<file path="config.mk">
export PLATFORM = ihp-sg13g2
export DESIGN_NAME = corrector_secded_param
export DESIGN_NICKNAME = d
export VERILOG_FILES = /design/src/rtl/corrector_secded_param.sv
export SDC_FILE = /design/constraint.sdc
export NUM_CORES = 1
export LEC_CHECK = 0
export ABC_AREA = 1
export BUFFER_PORTS_ARGS = -buffer_cell sg13g2_buf_2
export CELL_PAD_IN_SITES_DETAIL_PLACEMENT = 1
export CELL_PAD_IN_SITES_GLOBAL_PLACEMENT = 1
export CORE_UTILIZATION = 30
export DETAILED_ROUTE_END_ITERATION = 7
export HOLD_SLACK_MARGIN = 0.1
export PLACE_DENSITY = 0.62
export SLEW_MARGIN = 20
export SYNTH_ARGS = -nofsm -noshare
export SYNTH_HDL_FRONTEND = slang
export SYNTH_SLANG_ARGS = --single-unit
</file>
<file path="constraint.sdc">
create_clock -name reloj -period 1.9 [get_ports reloj]
set_input_delay 0.285 -clock reloj [delete_from_list [all_inputs] [get_ports reloj]]
set_output_delay 0.285 -clock reloj [all_outputs]
set_load 0.005 [all_outputs]
</file>
<file path="src/rtl/corrector_secded_param.sv">
// corrector_secded_param: two-stage pipelined SECDED (extended Hamming) decoder.
// It computes the syndrome and overall parity of a received codeword and
// corrects single errors unless detect-only mode is selected. It also keeps
// saturating error counters and a sticky double-error flag.
// Ports:
//   reloj, rst_n                  clock, async active-low reset
//   in_valid/in_ready/recibido    input handshake and raw codeword (N bits)
//   corregir_en                   1 = correct single errors, 0 = detect only
//   out_valid/out_ready           output handshake
//   palabra_corregida, corregido  corrected codeword and extracted data bits
//   sindrome, error_simple/doble  syndrome and error classification
//   clr_cnt, cnt_simple/doble     counter clear and error-event counters
//   led_doblerror                 sticky double-error flag
module corrector_secded_param #(
    parameter int unsigned DATA_W = 4,
    parameter int unsigned CNT_W  = 16,
    localparam int unsigned P = (DATA_W <= 4)  ? 3 :
                                (DATA_W <= 11) ? 4 :
                                (DATA_W <= 26) ? 5 : 6,
    localparam int unsigned N = DATA_W + P + 1
) (
    input  logic              reloj,
    input  logic              rst_n,
    input  logic              in_valid,
    output logic              in_ready,
    input  logic [N-1:0]      recibido,
    input  logic              corregir_en,
    output logic              out_valid,
    input  logic              out_ready,
    output logic [N-1:0]      palabra_corregida,
    output logic [DATA_W-1:0] corregido,
    output logic [P-1:0]      sindrome,
    output logic              error_simple,
    output logic              error_doble,
    input  logic              clr_cnt,
    output logic [CNT_W-1:0]  cnt_simple,
    output logic [CNT_W-1:0]  cnt_doble,
    output logic              led_doblerror
);

    localparam logic [P-1:0] S_MAX = P'(N - 1);

    // Bit index in the codeword of data bit j (j-th non-power-of-two position).
    function automatic int unsigned data_idx(input int unsigned j);
        int unsigned cnt;
        cnt      = 0;
        data_idx = 0;
        for (int unsigned pos = 1; pos < 64; pos++) begin
            if ((pos & (pos - 1)) != 0) begin
                if (cnt == j) data_idx = pos - 1;
                cnt++;
            end
        end
    endfunction

    logic              v1, ce1, p1;
    logic [N-1:0]      r1;
    logic [P-1:0]      s1;
    logic              load1, load2, xfer;
    logic [P-1:0]      s_c;
    logic              p_c;
    logic              in_range_c, single_c, double_c;
    logic [N-1:0]      flip_c, word_c;
    logic [DATA_W-1:0] data_c;

    assign load2    = ~out_valid | out_ready;
    assign load1    = ~v1 | load2;
    assign in_ready = load1;
    assign xfer     = out_valid & out_ready;

    // Syndrome and overall parity of the raw codeword.
    always_comb begin
        s_c = '0;
        for (int i = 0; i < N - 1; i++) begin
            if (recibido[i]) s_c = s_c ^ P'(i + 1);
        end
        p_c = ^recibido;
    end

    // Classification and one-hot flip mask from the stage-1 syndrome.
    always_comb begin
        in_range_c = (s1 <= S_MAX);
        single_c   = p1 & in_range_c;
        double_c   = (p1 & ~in_range_c) | (~p1 & (s1 != '0));
        flip_c     = '0;
        for (int i = 0; i < N - 1; i++) begin
            flip_c[i] = (s1 == P'(i + 1));
        end
        // Zero syndrome with odd parity means the overall parity bit itself flipped.
        flip_c[N-1] = (s1 == '0);
        word_c      = r1 ^ (flip_c & {N{single_c & ce1}});
    end

    for (genvar j = 0; j < DATA_W; j++) begin : g_data
        assign data_c[j] = word_c[data_idx(j)];
    end

    // Stage 1: capture raw word, mode, syndrome and parity.
    always_ff @(posedge reloj or negedge rst_n) begin
        if (!rst_n) begin
            v1  <= 1'b0;
            r1  <= '0;
            ce1 <= 1'b0;
            s1  <= '0;
            p1  <= 1'b0;
        end else if (load1) begin
            v1 <= in_valid;
            if (in_valid) begin
                r1  <= recibido;
                ce1 <= corregir_en;
                s1  <= s_c;
                p1  <= p_c;
            end
        end
    end

    // Stage 2: corrected word and flags; holds while the consumer stalls.
    always_ff @(posedge reloj or negedge rst_n) begin
        if (!rst_n) begin
            out_valid         <= 1'b0;
            palabra_corregida <= '0;
            corregido         <= '0;
            sindrome          <= '0;
            error_simple      <= 1'b0;
            error_doble       <= 1'b0;
        end else if (load2) begin
            out_valid <= v1;
            if (v1) begin
                palabra_corregida <= word_c;
                corregido         <= data_c;
                sindrome          <= s1;
                error_simple      <= single_c;
                error_doble       <= double_c;
            end
        end
    end

    // Saturating counters and sticky LED, updated on output transfers.
    always_ff @(posedge reloj or negedge rst_n) begin
        if (!rst_n) begin
            cnt_simple    <= '0;
            cnt_doble     <= '0;
            led_doblerror <= 1'b0;
        end else if (clr_cnt) begin
            cnt_simple    <= '0;
            cnt_doble     <= '0;
            led_doblerror <= 1'b0;
        end else if (xfer) begin
            if (error_simple && (cnt_simple != '1)) cnt_simple <= cnt_simple + CNT_W'(1);
            if (error_doble && (cnt_doble != '1))   cnt_doble  <= cnt_doble + CNT_W'(1);
            if (error_doble)                        led_doblerror <= 1'b1;
        end
    end

endmodule

</file>
# [Yosys cells after proc, flatten, opt, wreduce, memory -nomap -nowiden]
# Cells that the tools add are included.
[totals] register_bits=65 latch_bits=0 ram_bits=0 rom_bits=0 input_bits=14 output_inout_bits=52 elab_cells=71 n_memories=0
[classes] add_sub_neg=2 mul=0 div=0 order_cmp=0 eq_ne=9 n_shift=0 mux=16 bitwise_logic=16 reduce_logical=14
[ops] operator="$mux 16" n=6
[ops] operator="$add 16x1->16 const B" n=2
[ops] operator="$ne 16x16->1 const B" n=2
[ops] operator="$eq 3x3->1 const B" n=4
[ops] operator="$mux 3" n=4
[ops] operator="$reduce_and 2->1" n=5
[ops] operator="$and 8x8->8" n=1
[ops] operator="$reduce_bool 2->1" n=4
[ops] operator="$reduce_xor 8->1" n=1
[ops] operator="$xor 8x8->8" n=1
[ops] operator="$eq 3x2->1 const B" n=2
[ops] operator="$not 2->2" n=3
[ops] operator="$mux 1" n=4
[ops] operator="$mux 2" n=2
[ops] operator="$and 1x1->1" n=3
[ops] operator="$eq 3x1->1 const B" n=1
[ops] operator="$logic_not 3->1" n=1
[ops] operator="$not 1->1" n=3
[ops] operator="$not 3->3" n=1
[ops] operator="$reduce_bool 3->1" n=1
[ops] operator="$logic_and 1x1->1" n=2
[ops] operator="$not 1->1 const A" n=2
[ops] operator="$or 1x1->1" n=2

# [Longest topological paths before layout]
# Gate-level depths: netlist of run 1.
[logic_depth] depth_word=11 depth_mapped=16 mapped_depth_nobuf=15

# [Least setup slack after synthesis of run 1]
# Ideal clock, no wire load.
[synth_timing] kind="register to register" startpoint="register cnt_simple[0]" endpoint="register cnt_simple[10]" setup_ns=0.118 arrival_time_ns=1.463 required_time_ns=1.782 setup_slack_ns=0.319 stages_incl_launch_ff=16 path_buffers=1 period_less_slack_ns=1.581 path_cell_list="dfrbpq_1 -> nand2_1 -> nor2_2 -> nand2_1 -> nor2b_2 -> nand2_2 -> nor2b_2 -> nand2_2 -> nor2b_2 -> nand3_1 -> nor3_2 -> nand3_1 -> nand2_2 -> buf_2 -> nand3_1 -> nand2_1"
[synth_between] elab_chain_cells=4 word_cells_on_any_way=8 cone_classes="add/sub (1); eq/ne (1); mux (3); reduce/logical (3)"
[synth_rtl] item="start, declared" line_no="36" text="output logic [CNT_W-1:0] cnt_simple,"
[synth_rtl] item="start signal, assigned" line_no="149" text="if (error_simple && (cnt_simple != '1)) cnt_simple <= cnt_simple + CNT_W'(1);"
[synth_rtl] item="$add 16x1->16 or $ne 16x16->1 (tied branches)" line_no="149"
[synth_rtl] item="$mux 16 or $logic_and 1x1->1 (tied branches)" line_no="149"
[synth_rtl] item="$mux 16 or $reduce_bool 2->1 (tied branches)"
[synth_rtl] item="$mux 16 or $reduce_and 2->1 (tied branches)"
# Parallel ways exist; a longest one is shown, timed or not. The select of a mux whose other input is x is not followed.
# A chain may end at the register's enable or synchronous reset.

# [Worst setup path in the final report of run 1]
[layout_timing] startpoint="register cnt_simple[0]" endpoint="register cnt_simple[5]"
# Same word-level chain as after synthesis.

==> results by group, run 1 <==
Clock tree
  • Clk sinks: 61
  • Cts hold-fix bufs: 0
  • Worst skew pair latency: 0.30 ns
  • Clock root cell: buf_8
  • CTS Buffer Depth: 2
  • Clk slew on worst S/H paths: 0.03 ns
  • Htree depth: 4
  • Num CTS Buffers: 17
  • CTS tree: built

Detailed routing
  • Post-DR vias/cell: 5.54
  • # DRC: 0
  • Drt total wl: 12600 µm
  • Pre-antenna DRT Iters: 4
  • Final ANT Viol Nets: 0
  • Via count: 2830
  • Initial DRC Count: 100
  • DR WL/cell: 24.6 µm

Cells and area
  • Multi-input logic area: 2470 µm²
  • Fillcell total: 1365
  • Most frequent cells in the layout: nand2_1 (75), buf_2 (69), dfrbpq_1 (60)
  • Antenna diode instance count: 0
  • FF+latch area: 2990 µm²
  • Fin cells: 511
  • Fin util: 39.5%
  • Layout Nets: 524
  • Most common cell after layout, fill and taps aside: nand2_1
  • Share of layout cells above drive strength 1: 21.3%
  • Area Growth Syn to Fin: 28.3%

Floorplan
  • Row count: 36
  • Total Die Area: 30300 µm²
  • Die Y: 174 µm
  • DIE WIDTH: 174 µm
  • Core area: 18900 µm²
  • Well tap count: 0
  • IO Count: 66
  • Initial Util: 30.8%

Power and ir drop
  • PnR Total Power: 4.25 mW
  • LEAKAGE: 708 nW
  • Cell area power density: 570 nW/µm²
  • VDD IR max: 0.00630 V

Flow run
  • Max-cap violation count: 0

Logic synthesis
  • Syn avg cell area: 14.9 µm²
  • Register area share after synthesis: 51.4%
  • Yosys reg bits: 61
  • Synth Net Count: 403
  • Synthesized cell area: 5810 µm²
  • Yosys warnings: 1
  • Synth cell types: 24
  • Prevailing post-synth register cell: dfrbpq_1
  • Syn Inst Count: 389

Place
  • Count of input and output buffers: 65
  • Final HPWL DP: 9670 µm
  • Placed insts: 476
  • Routability cong.: 0.492

Timing
  • Fmax: 580 MHz
  • Slew headroom: 86.1%
  • Hold Slack: 0.186 ns
  • Fin. Hold Viols: 0
  • Tightest Pin Transition: 0.349 ns
  • Worst Skew: 0.00840 ns
  • Max-fanout violation count: 1
  • Final min period: 1.72 ns
  • Sum Neg Setup Slack: 0 ns
  • Final Slew Violations: 0
  • Finish-stage setup viols: 0
  • Unrepaired setup endpoints after global routing: yes
  • Final period util: 90.8%

Setup path
  • Critical path's top delay family: simple AND/OR/NAND/NOR gates
  • Crit end category: register
  • Worst setup path class: reg -> reg
  • Worst path arrival time: 1.90 ns
  • Max stage delay cell, worst path: dfrbpq_2
  • Crit-path cells: nand2_2 > nor2_2 > nand2_2 > nor2b_2 > nand2_2 > nor2b_2 > nand2_2 > nor2b_2 > nand3_1 > nor3_2 > nand3_1 > nand2_2 > nand2_2 > buf_4 > nand2_1 > nand2_1
  • Worst Setup Start Kind: register
  • CP bufs+invs: 1
  • Worst path max stage delay: 0.22 ns
  • Critical Path Fanout Max: 8
  • Crit-path most repeated cell: nand2_2
  • CP required: 2.08 ns

Outcome
  • Status: complete, but fails checks
  • Failing checks: max-fanout violations

GRT
  • Total gr overflow: 0
  • Pin count of the biggest net entering global routing: 17
  • Vias in the first global route: 3040
  • GRT Overall Usage: 5.79%
  • Global-route wire length before repair: 19800 µm
  • Initial antenna violation count: 0

Min path
  • Worst hold path type: in -> reg
-- cell type report --
class | count | area share [%]
flip-flops and latches | 61 | 40.1
inverters | 41 | 3.02
clock inverters | 3 | 0.219
clock buffers | 17 | 10.1
repair buffers | 118 | 13.5
multi-input cells | 271 | 33.1
-- report_power, final --
| part | switching, mW | total (mW) | internal (mW) |
|---|---|---|---|
| combinational | 0.262 | 0.472 | 0.209 |
| clock | 0.474 | 1.74 | 1.26 |
| sequential | 0.0770 | 2.04 | 1.96 |
| total | 0.814 | 4.25 | 3.43 |
-- synthesized netlist by cell type, types with 2 or more instances --
cell | n | share of area, %
nand2_1 | 77 | 9.6
dfrbpq_1 | 61 | 51
nor2_1 | 47 | 5.9
nand3_1 | 42 | 6.6
inv_1 | 40 | 3.7
nor3_1 | 29 | 4.5
a21oi_1 | 16 | 2.5
xnor2_1 | 14 | 3.5
buf_1 | 13 | 1.6
o21ai_1 | 12 | 1.9
nand2_2 | 7 | 1.3
xor2_1 | 7 | 1.7
mux2_1 | 5 | 1.6
nor3_2 | 4 | 1.1
nand4_1 | 3 | 0.56
nor2b_2 | 3 | 0.66
nor2b_1 | 2 | 0.31
-- final timing paths --
kind	endpoint	slack (ns)	start	cells after the start
setup / recovery	cnt_simple[5]	0.18	cnt_simple[0]	16
max in group asynchronous	cnt_doble[6]	1.14	rst_n	3
setup reg to reg	cnt_simple[5]	0.18	cnt_simple[0]	16
hold / removal	v1	0.19	in_valid	3
hold reg to reg	sindrome[0]	0.29	sindrome[0]	2
min in group asynchronous	cnt_simple[13]	0.23	rst_n	1
-- logic make-up after synthesis --
logic type                synth area share (%)
and+or+nand+nor                           31.1
xor gates and xnor gates                  5.25
buffers and inverters                     6.31
DFF                                       51.4
muxes                                     1.56
AOI/OAI and AO/OA                         4.37
-- registers in the layout, summed over array words and instances (netlist names) --
name / count
r1: 8
out_valid: 1
cnt_simple: 16
v1: 1
error_simple: 1
error_doble: 1
ce1: 1
palabra_corregida: 8
cnt_doble: 16
p1: 1
led_doblerror: 1
sindrome: 3
s1: 3
-- metal layers --
layer   GRT usage [%]  wire length (µm)  share of wire, %
Metal2           15.0              7130                57
Metal4              0                72              0.57
Metal3           8.93              5390                43
Metal5              0                 0                 0
-- metrics by stage --
step                      setup WS, ns  cell area [µm²]
after floorplan                  0.319             5810
after global placement          0.0803             6550
after detailed placement       -0.0488             6550
after CTS                       0.0399             7330
after global routing           -0.0190             7450
final                            0.175             7450
-- worst reg2reg max path, stage by stage (launching register included) --
cell and delay (ns):
dfrbpq_2 0.22, nand2_2 0.07, nor2_2 0.09, nand2_2 0.07, nor2b_2 0.08, nand2_2 0.07, nor2b_2 0.08, nand2_2 0.06
nor2b_2 0.08, nand3_1 0.13, nor3_2 0.14, nand3_1 0.14, nand2_2 0.09, nand2_2 0.09, buf_4 0.12, nand2_1 0.04
nand2_1 0.04
-- repair_timing --
item / in CTS / in global routing
setup endpoints to repair: 8 / 21
gates resized for setup: 1 / 5
setup buffers: 1 / 14
pin swaps: 0 / 3
Note: power is estimated with default switching activity, not from simulation.
==> run 2: changes to the inputs <==
--- a/config.mk
+++ b/config.mk
@@ -9,10 +9,10 @@
 export BUFFER_PORTS_ARGS = -buffer_cell sg13g2_buf_2
 export CELL_PAD_IN_SITES_DETAIL_PLACEMENT = 1
 export CELL_PAD_IN_SITES_GLOBAL_PLACEMENT = 1
-export CORE_UTILIZATION = 30
+export CORE_UTILIZATION = 39
 export DETAILED_ROUTE_END_ITERATION = 7
 export HOLD_SLACK_MARGIN = 0.1
-export PLACE_DENSITY = 0.62
+export PLACE_DENSITY = 0.77
 export SLEW_MARGIN = 20
 export SYNTH_ARGS = -nofsm -noshare
 export SYNTH_HDL_FRONTEND = slang
==> run 2 against run 1 <==
- the run still ends with max-fanout violations unresolved
- core utilization rose by 9.7 points
- die area decreased by 19%
- critical path type unchanged
- flip-flop and latch count unchanged
- largest cell class unchanged
- via count increased by 1.4%
==> results by group, run 2 (synthesis gave the netlist of run 1 again) <==
Timing
  • Final Slew Violations: 0 (unchanged)
  • Final min period: 1.78 ns (was 1.72 ns)
  • Final period util: 93.9% (was 90.8%)
  • Slew headroom: 87.0% (was 86.1%)
  • Worst Skew: 0.00534 ns (was 0.00840 ns)
  • Tightest Pin Transition: 0.325 ns (was 0.349 ns)
  • Finish-stage setup viols: 0 (unchanged)
  • Fmax: 560 MHz (was 580 MHz)
  • Max-fanout violation count: 1 (unchanged)
  • Fin. Hold Viols: 0 (unchanged)
  • Sum Neg Setup Slack: 0 ns (unchanged)

Floorplan
  • Total Die Area: 24700 µm² (was 30300 µm²)
  • Row count: 31 (was 36)
  • Initial Util: 40.8% (was 30.8%)
  • Core area: 14200 µm² (was 18900 µm²)
  • Well tap count: 0 (unchanged)
  • IO Count: 66 (unchanged)
  • Die Y: 157 µm (was 174 µm)
  • DIE WIDTH: 157 µm (was 174 µm)

Detailed routing
  • WL Metal4: 133 µm (was 72 µm)
  • Via count: 2869 (was 2830)
  • # DRC: 0 (unchanged)
  • Metal2 wire length: 7410 µm (was 7130 µm)
  • Final ANT Viol Nets: 0 (unchanged)
  • Drt total wl: 12500 µm (was 12600 µm)
  • DR WL/cell: 25.1 µm (was 24.6 µm)
  • Pre-antenna DRT Iters: 4 (unchanged)
  • WL Metal3: 5000 µm (was 5390 µm)
  • Post-DR vias/cell: 5.74 (was 5.54)
  • Initial DRC Count: 170 (was 100)

Setup path
  • Crit-path most repeated cell: nand2_2 (unchanged)
  • FF-to-FF Start: cnt_simple[1] (was cnt_simple[0])
  • CP required: 2.11 ns (was 2.08 ns)
  • Critical Path Fanout Max: 8 (unchanged)
  • R2R depth: 15 (was 16)
  • Worst path max stage delay: 0.21 ns (was 0.22 ns)
  • Worst path arrival time: 2.00 ns (was 1.90 ns)
  • Crit end category: register (unchanged)
  • Worst Setup Start Kind: register (unchanged)
  • Max stage delay cell, worst path: dfrbpq_2 (unchanged)
  • R2r endpoint: cnt_simple[2] (was cnt_simple[5])
  • Crit-path cells: nand2_2 > nor2_2 > nand2_2 > nor2b_2 > nand2_2 > nor2b_2 > nand2_2 > nor2b_2 > nand3_1 > nor3_2 > nand3_1 > nand2_2 > buf_2 > nand3_1 > nand2_1 (was nand2_2 > nor2_2 > nand2_2 > nor2b_2 > nand2_2 > nor2b_2 > nand2_2 > nor2b_2 > nand3_1 > nor3_2 > nand3_1 > nand2_2 > nand2_2 > buf_4 > nand2_1 > nand2_1)
  • Worst setup path class: reg -> reg (unchanged)
  • R2R setup slack: 0.12 ns (was 0.18 ns)

Clock tree
  • Clk sinks: 61 (unchanged)
  • Htree depth: 4 (unchanged)
  • Clock root cell: buf_4 (was buf_8)
  • CTS Buffer Depth: 2 (unchanged)
  • CTS tree: built (unchanged)
  • Clk slew on worst S/H paths: 0.03 ns (about the same)
  • Num CTS Buffers: 17 (unchanged)
  • Worst skew pair latency: 0.33 ns (was 0.30 ns)
  • Cts hold-fix bufs: 0 (unchanged)

Min path
  • Hold path cells: 3 (unchanged)
  • Hold path endpoint: ce1 (was v1)
  • Worst hold path type: in -> reg (unchanged)
  • Hold Crit Start: corregir_en (was in_valid)

Cells and area
  • Fin util: 49.2% (was 39.5%)
  • Area Growth Syn to Fin: 20.6% (was 28.3%)
  • Most frequent cells in the layout: nand2_1 (75), buf_2 (70), dfrbpq_1 (59) (was nand2_1 (75), buf_2 (69), dfrbpq_1 (60))
  • Share of layout cells above drive strength 1: 21.8% (was 21.3%)
  • Layout Nets: 513 (was 524)
  • Most common cell after layout, fill and taps aside: nand2_1 (unchanged)
  • Largest regs: cnt_doble: 16 flops, cnt_simple: 16 flops (unchanged)
  • Antenna diode instance count: 0 (unchanged)

Power and ir drop
  • LEAKAGE: 436 nW (was 708 nW)
  • Cell area power density: 502 nW/µm² (was 570 nW/µm²)
  • VDD IR max: 0.00386 V (was 0.00630 V)

GRT
  • Initial antenna violation count: 0 (unchanged)
  • GRT Overall Usage: 7.28% (was 5.79%)
  • Vias in the first global route: 3139 (was 3040)
  • Total gr overflow: 0 (unchanged)
  • Global-route wire length before repair: 20100 µm (was 19800 µm)
  • Pin count of the biggest net entering global routing: 17 (unchanged)

Place
  • Routability cong.: 0.494 (was 0.492)
  • Final HPWL DP: 9660 µm (was 9670 µm)
  • Count of input and output buffers: 65 (unchanged)

Outcome
  • Status: complete, but fails checks (unchanged)
  • Failing checks: max-fanout violations (unchanged)

Flow run
  • Max-cap violation count: 0 (unchanged)
run 2: worst max-delay path, delay by kind of cell, from the launching register on:
| family | cells | cell delay, ns |
|---|---|---|
| buffers and inverters | 1 | 0.14 |
| and+or+nand+nor | 14 | 1.33 |
| DFF | 1 | 0.21 |
run 2: layout make-up:
type / count / area (µm²)
clock buffers: 17 / 392
clock inverters: 3 / 16.3
fillers: 1018 / 7220
inverters: 41 / 225
multi-input cells: 271 / 2470
flip-flops and latches: 61 / 2990
repair buffers: 107 / 911
run 2: worst max path at each step:
stage	startpoint	to	slack (ns)	cells past startpoint
3_3_place_gp	cnt_simple[0]	cnt_simple[0]	0.14	15
4_1_cts	cnt_simple[0]	cnt_simple[2]	0.003	15
5_1_grt	cnt_simple[1]	cnt_simple[8]	-0.03	16
2_1_floorplan	cnt_simple[0]	cnt_simple[10]	0.32	15
3_5_place_dp	cnt_simple[0]	cnt_simple[2]	-0.03	15
6_report	cnt_simple[1]	cnt_simple[2]	0.12	15
run 2: layer usage:
layer	track usage (%)	share of wire (%)	vias to the layer above
Metal3	10.7	40	28
Metal2	19.4	59	1314
Metal4	0	1.1	0
Metal1	-	-	1527
Metal5	0	0	-
run 2: repair_timing:
| action | 4_1_cts | 5_1_grt |
|---|---|---|
| setup endpoints to repair | 8 | 15 |
| hold endpoints to repair | 0 | 0 |
| setup buffers | 1 | 4 |
| resized for setup | 0 | 6 |
| pin swaps | 0 | 3 |
run 2: through the flow:
stage | instances | setup WS, ns | area [µm²] | hold slack (ns) | total power, mW
after global routing | 500 | -0.0348 | 7010 | 0.142 | 3.67
after detailed placement | 475 | -0.0304 | 6540 | 0.282 | 2.52
after floorplan | 389 | 0.319 | 5810 | 0.268 | 2.28
final | 500 | 0.115 | 7010 | 0.139 | 3.51
after CTS | 496 | 0.00313 | 6960 | 0.128 | 3.54
after global placement | 475 | 0.141 | 6540 | 0.283 | 2.50
run 2: power by group:
| part | switching [mW] | internal (mW) |
|---|---|---|
| combinational | 0.261 | 0.199 |
| sequential | 0.0844 | 1.96 |
| clock | 0.373 | 0.638 |
==> run 3: changes to the inputs <==
--- a/config.mk
+++ b/config.mk
@@ -9,10 +9,10 @@
 export BUFFER_PORTS_ARGS = -buffer_cell sg13g2_buf_2
 export CELL_PAD_IN_SITES_DETAIL_PLACEMENT = 1
 export CELL_PAD_IN_SITES_GLOBAL_PLACEMENT = 1
-export CORE_UTILIZATION = 39
+export CORE_UTILIZATION = 43
 export DETAILED_ROUTE_END_ITERATION = 7
 export HOLD_SLACK_MARGIN = 0.1
-export PLACE_DENSITY = 0.77
+export PLACE_DENSITY = 0.84
 export SLEW_MARGIN = 20
 export SYNTH_ARGS = -nofsm -noshare
 export SYNTH_HDL_FRONTEND = slang
==> run 3 against run 2 <==
- the flow still finishes with violations (max-fanout violations)
- non-clock buffer count is 11 higher
- sequential power hardly changed
- critical path depth is 2 higher
- combinational power is 3% higher
- clock power hardly changed
- critical endpoint is now cnt_simple[0]
- register-to-register slack worse by 0.05 ns
- final cell count is 2.2% higher
- flip-flop and latch count stayed put
==> results by group, run 3 (synthesis gave the netlist of run 1 again) <==
Cells and area
  • Most frequent cells in the layout: nand2_1 (75), buf_2 (66), dfrbpq_1 (59) (was nand2_1 (75), buf_2 (70), dfrbpq_1 (59))
  • Largest regs: cnt_doble: 16 flops, cnt_simple: 16 flops (unchanged)
  • Fin util: 54.2% (was 49.2%)
  • Area Growth Syn to Fin: 22.4% (was 20.6%)
  • Antenna diode instance count: 0 (unchanged)
  • Share of layout cells above drive strength 1: 21.3% (was 21.8%)
  • Most common cell after layout, fill and taps aside: nand2_1 (unchanged)
  • Layout Nets: 524 (was 513)

Floorplan
  • Initial Util: 44.3% (was 40.8%)
  • Well tap count: 0 (unchanged)
  • Total Die Area: 22900 µm² (was 24700 µm²)
  • Core area: 13100 µm² (was 14200 µm²)
  • DIE WIDTH: 151 µm (was 157 µm)
  • Row count: 30 (was 31)
  • Die Y: 151 µm (was 157 µm)
  • IO Count: 66 (unchanged)

Power and ir drop
  • Clock power frac: 28.5% (was 28.8%)
  • LEAKAGE: 355 nW (was 436 nW)
  • Cell area power density: 495 nW/µm² (was 502 nW/µm²)
  • Share of power burned in registers: 58.1% (about the same)
  • Sw Pwr: 0.713 mW (was 0.718 mW)
  • Combinational fraction of design power: 13.4% (was 13.1%)
  • PnR Total Power: 3.52 mW (was 3.51 mW)
  • VDD IR max: 0.00508 V (was 0.00386 V)
  • Switch share: 20.3% (was 20.4%)
  • Pint: 2.81 mW (was 2.80 mW)

Outcome
  • Failing checks: max-fanout violations (unchanged)
  • Status: complete, but fails checks (unchanged)

Detailed routing
  • Final ANT Viol Nets: 0 (unchanged)
  • # DRC: 0 (unchanged)
  • Pre-antenna DRT Iters: 4 (unchanged)
  • Via count: 2959 (was 2869)
  • Initial DRC Count: 179 (was 170)
  • Post-DR vias/cell: 5.79 (was 5.74)
  • Metal2 wire length: 7360 µm (was 7410 µm)
  • WL Metal4: 378 µm (was 133 µm)
  • Drt total wl: 12700 µm (was 12500 µm)
  • WL Metal3: 5010 µm (was 5000 µm)
  • DR WL/cell: 24.9 µm (was 25.1 µm)

Clock tree
  • Num CTS Buffers: 17 (unchanged)
  • Clk slew on worst S/H paths: 0.03 ns (about the same)
  • Cts hold-fix bufs: 0 (unchanged)
  • CTS Buffer Depth: 2 (unchanged)
  • Clock root cell: buf_4 (unchanged)
  • Htree depth: 4 (unchanged)
  • CTS tree: built (unchanged)
  • Worst skew pair latency: 0.33 ns (about the same)
  • Clk sinks: 61 (unchanged)

Place
  • Routability cong.: 0.498 (was 0.494)
  • Place WS: -0.0691 ns (was -0.0304 ns)
  • Final HPWL DP: 9530 µm (was 9660 µm)
  • Count of input and output buffers: 65 (unchanged)

Timing
  • Max-fanout violation count: 1 (unchanged)
  • Worst Skew: 0.00382 ns (was 0.00534 ns)
  • Tightest Pin Transition: 0.347 ns (was 0.325 ns)
  • Final period util: 96.7% (was 93.9%)
  • Final min period: 1.84 ns (was 1.78 ns)
  • Slew headroom: 86.2% (was 87.0%)
  • Final worst slack: 0.0636 ns (was 0.115 ns)
  • Finish-stage setup viols: 0 (unchanged)
  • Fin. Hold Viols: 0 (unchanged)
  • Final Slew Violations: 0 (unchanged)
  • Fmax: 545 MHz (was 560 MHz)

Setup path
  • FF-to-FF Start: cnt_simple[0] (was cnt_simple[1])
  • Worst Setup SP: cnt_simple[0] (was cnt_simple[1])
  • CP required: 2.11 ns (about the same)
  • Worst setup path class: reg -> reg (unchanged)
  • R2R setup slack: 0.06 ns (was 0.12 ns)
  • R2R depth: 17 (was 15)
  • Crit end category: register (unchanged)
  • Worst Setup Start Kind: register (unchanged)
  • Critical Path Fanout Max: 7 (was 8)
  • Worst path arrival time: 2.05 ns (was 2.00 ns)

GRT
  • Total gr overflow: 0 (unchanged)
  • Vias in the first global route: 2918 (was 3139)
  • GRT Overall Usage: 7.52% (was 7.28%)
  • Pin count of the biggest net entering global routing: 17 (unchanged)
  • Initial antenna violation count: 0 (unchanged)
  • Global-route wire length before repair: 19800 µm (was 20100 µm)

Min path
  • Worst hold path type: in -> reg (unchanged)
  • Hold path cells: 3 (unchanged)
  • Hold Crit Start: corregir_en (unchanged)

Flow run
  • Max-cap violation count: 0 (unchanged)
## run 3: cell types whose count changed in the layout (fill, tap and decap cells not counted), sizes merged
cell and change:
buf +11
## run 3: routing by layer
metal	vias up	track usage, %	part of all wire, %
Metal1	1548	-	-
Metal2	1348	20.9	58
Metal3	63	10.5	39
Metal4	0	0	3.0
Metal5	-	0	0
## run 3: area by class of cell
cell class | count | area, µm²
fill | 943 | 6010
sequential | 61 | 2990
clock inverter | 3 | 16.3
multi-input combinational | 271 | 2470
inverter | 41 | 225
timing repair buffer | 118 | 1010
clock buffer | 17 | 392
## run 3: stage by stage
stage	TNS [ns]	cells	cell area [µm²]	hold WS, ns
finish	0	511	7110	0.141
global route	-0.870	511	7110	0.130
CTS	0	494	6970	0.123
detailed placement	-0.100	473	6540	0.287
global placement	0	473	6540	0.282
floorplan	0	389	5810	0.268
## run 3: power by group through the flow
| stage | combinational (mW) | clock (mW) | sequential, mW |
|---|---|---|---|
| 2_1_floorplan | 0.241 | 0 | 2.04 |
| 3_3_place_gp | 0.446 | 0 | 2.05 |
| 3_5_place_dp | 0.461 | 0 | 2.06 |
| 4_1_cts | 0.468 | 1.03 | 2.04 |
| 5_1_grt | 0.530 | 1.08 | 2.06 |
| 6_report | 0.472 | 1.00 | 2.04 |
## run 3: path summary, 6_finish.rpt
kind,end
min in group asynchronous,error_simple
worst min-delay path,ce1
worst max-delay path,cnt_simple[0]
worst max register to register,cnt_simple[0]
max in group asynchronous,cnt_doble[11]
worst min register to register,p1
## run 3: repair_timing
item	CTS	global route
pin swaps	0	4
setup endpoints to repair	10	30
resized for setup	1	6
setup buffers	1	17
## run 3: critical path, stage by stage, from the launching register on
cell and delay [ns]:
dfrbpq_2 0.22, nand2_2 0.07, nor2_2 0.08, nand2_2 0.07
nor2b_2 0.09, nand2_2 0.07, nor2b_2 0.08, nand2_2 0.07
nor2b_2 0.09, nand3_1 0.09, buf_4 0.10, nor3_2 0.12
nand3_1 0.15, nand2_2 0.09, nand2_2 0.10, buf_4 0.12
nand2_1 0.04, nand2_1 0.05
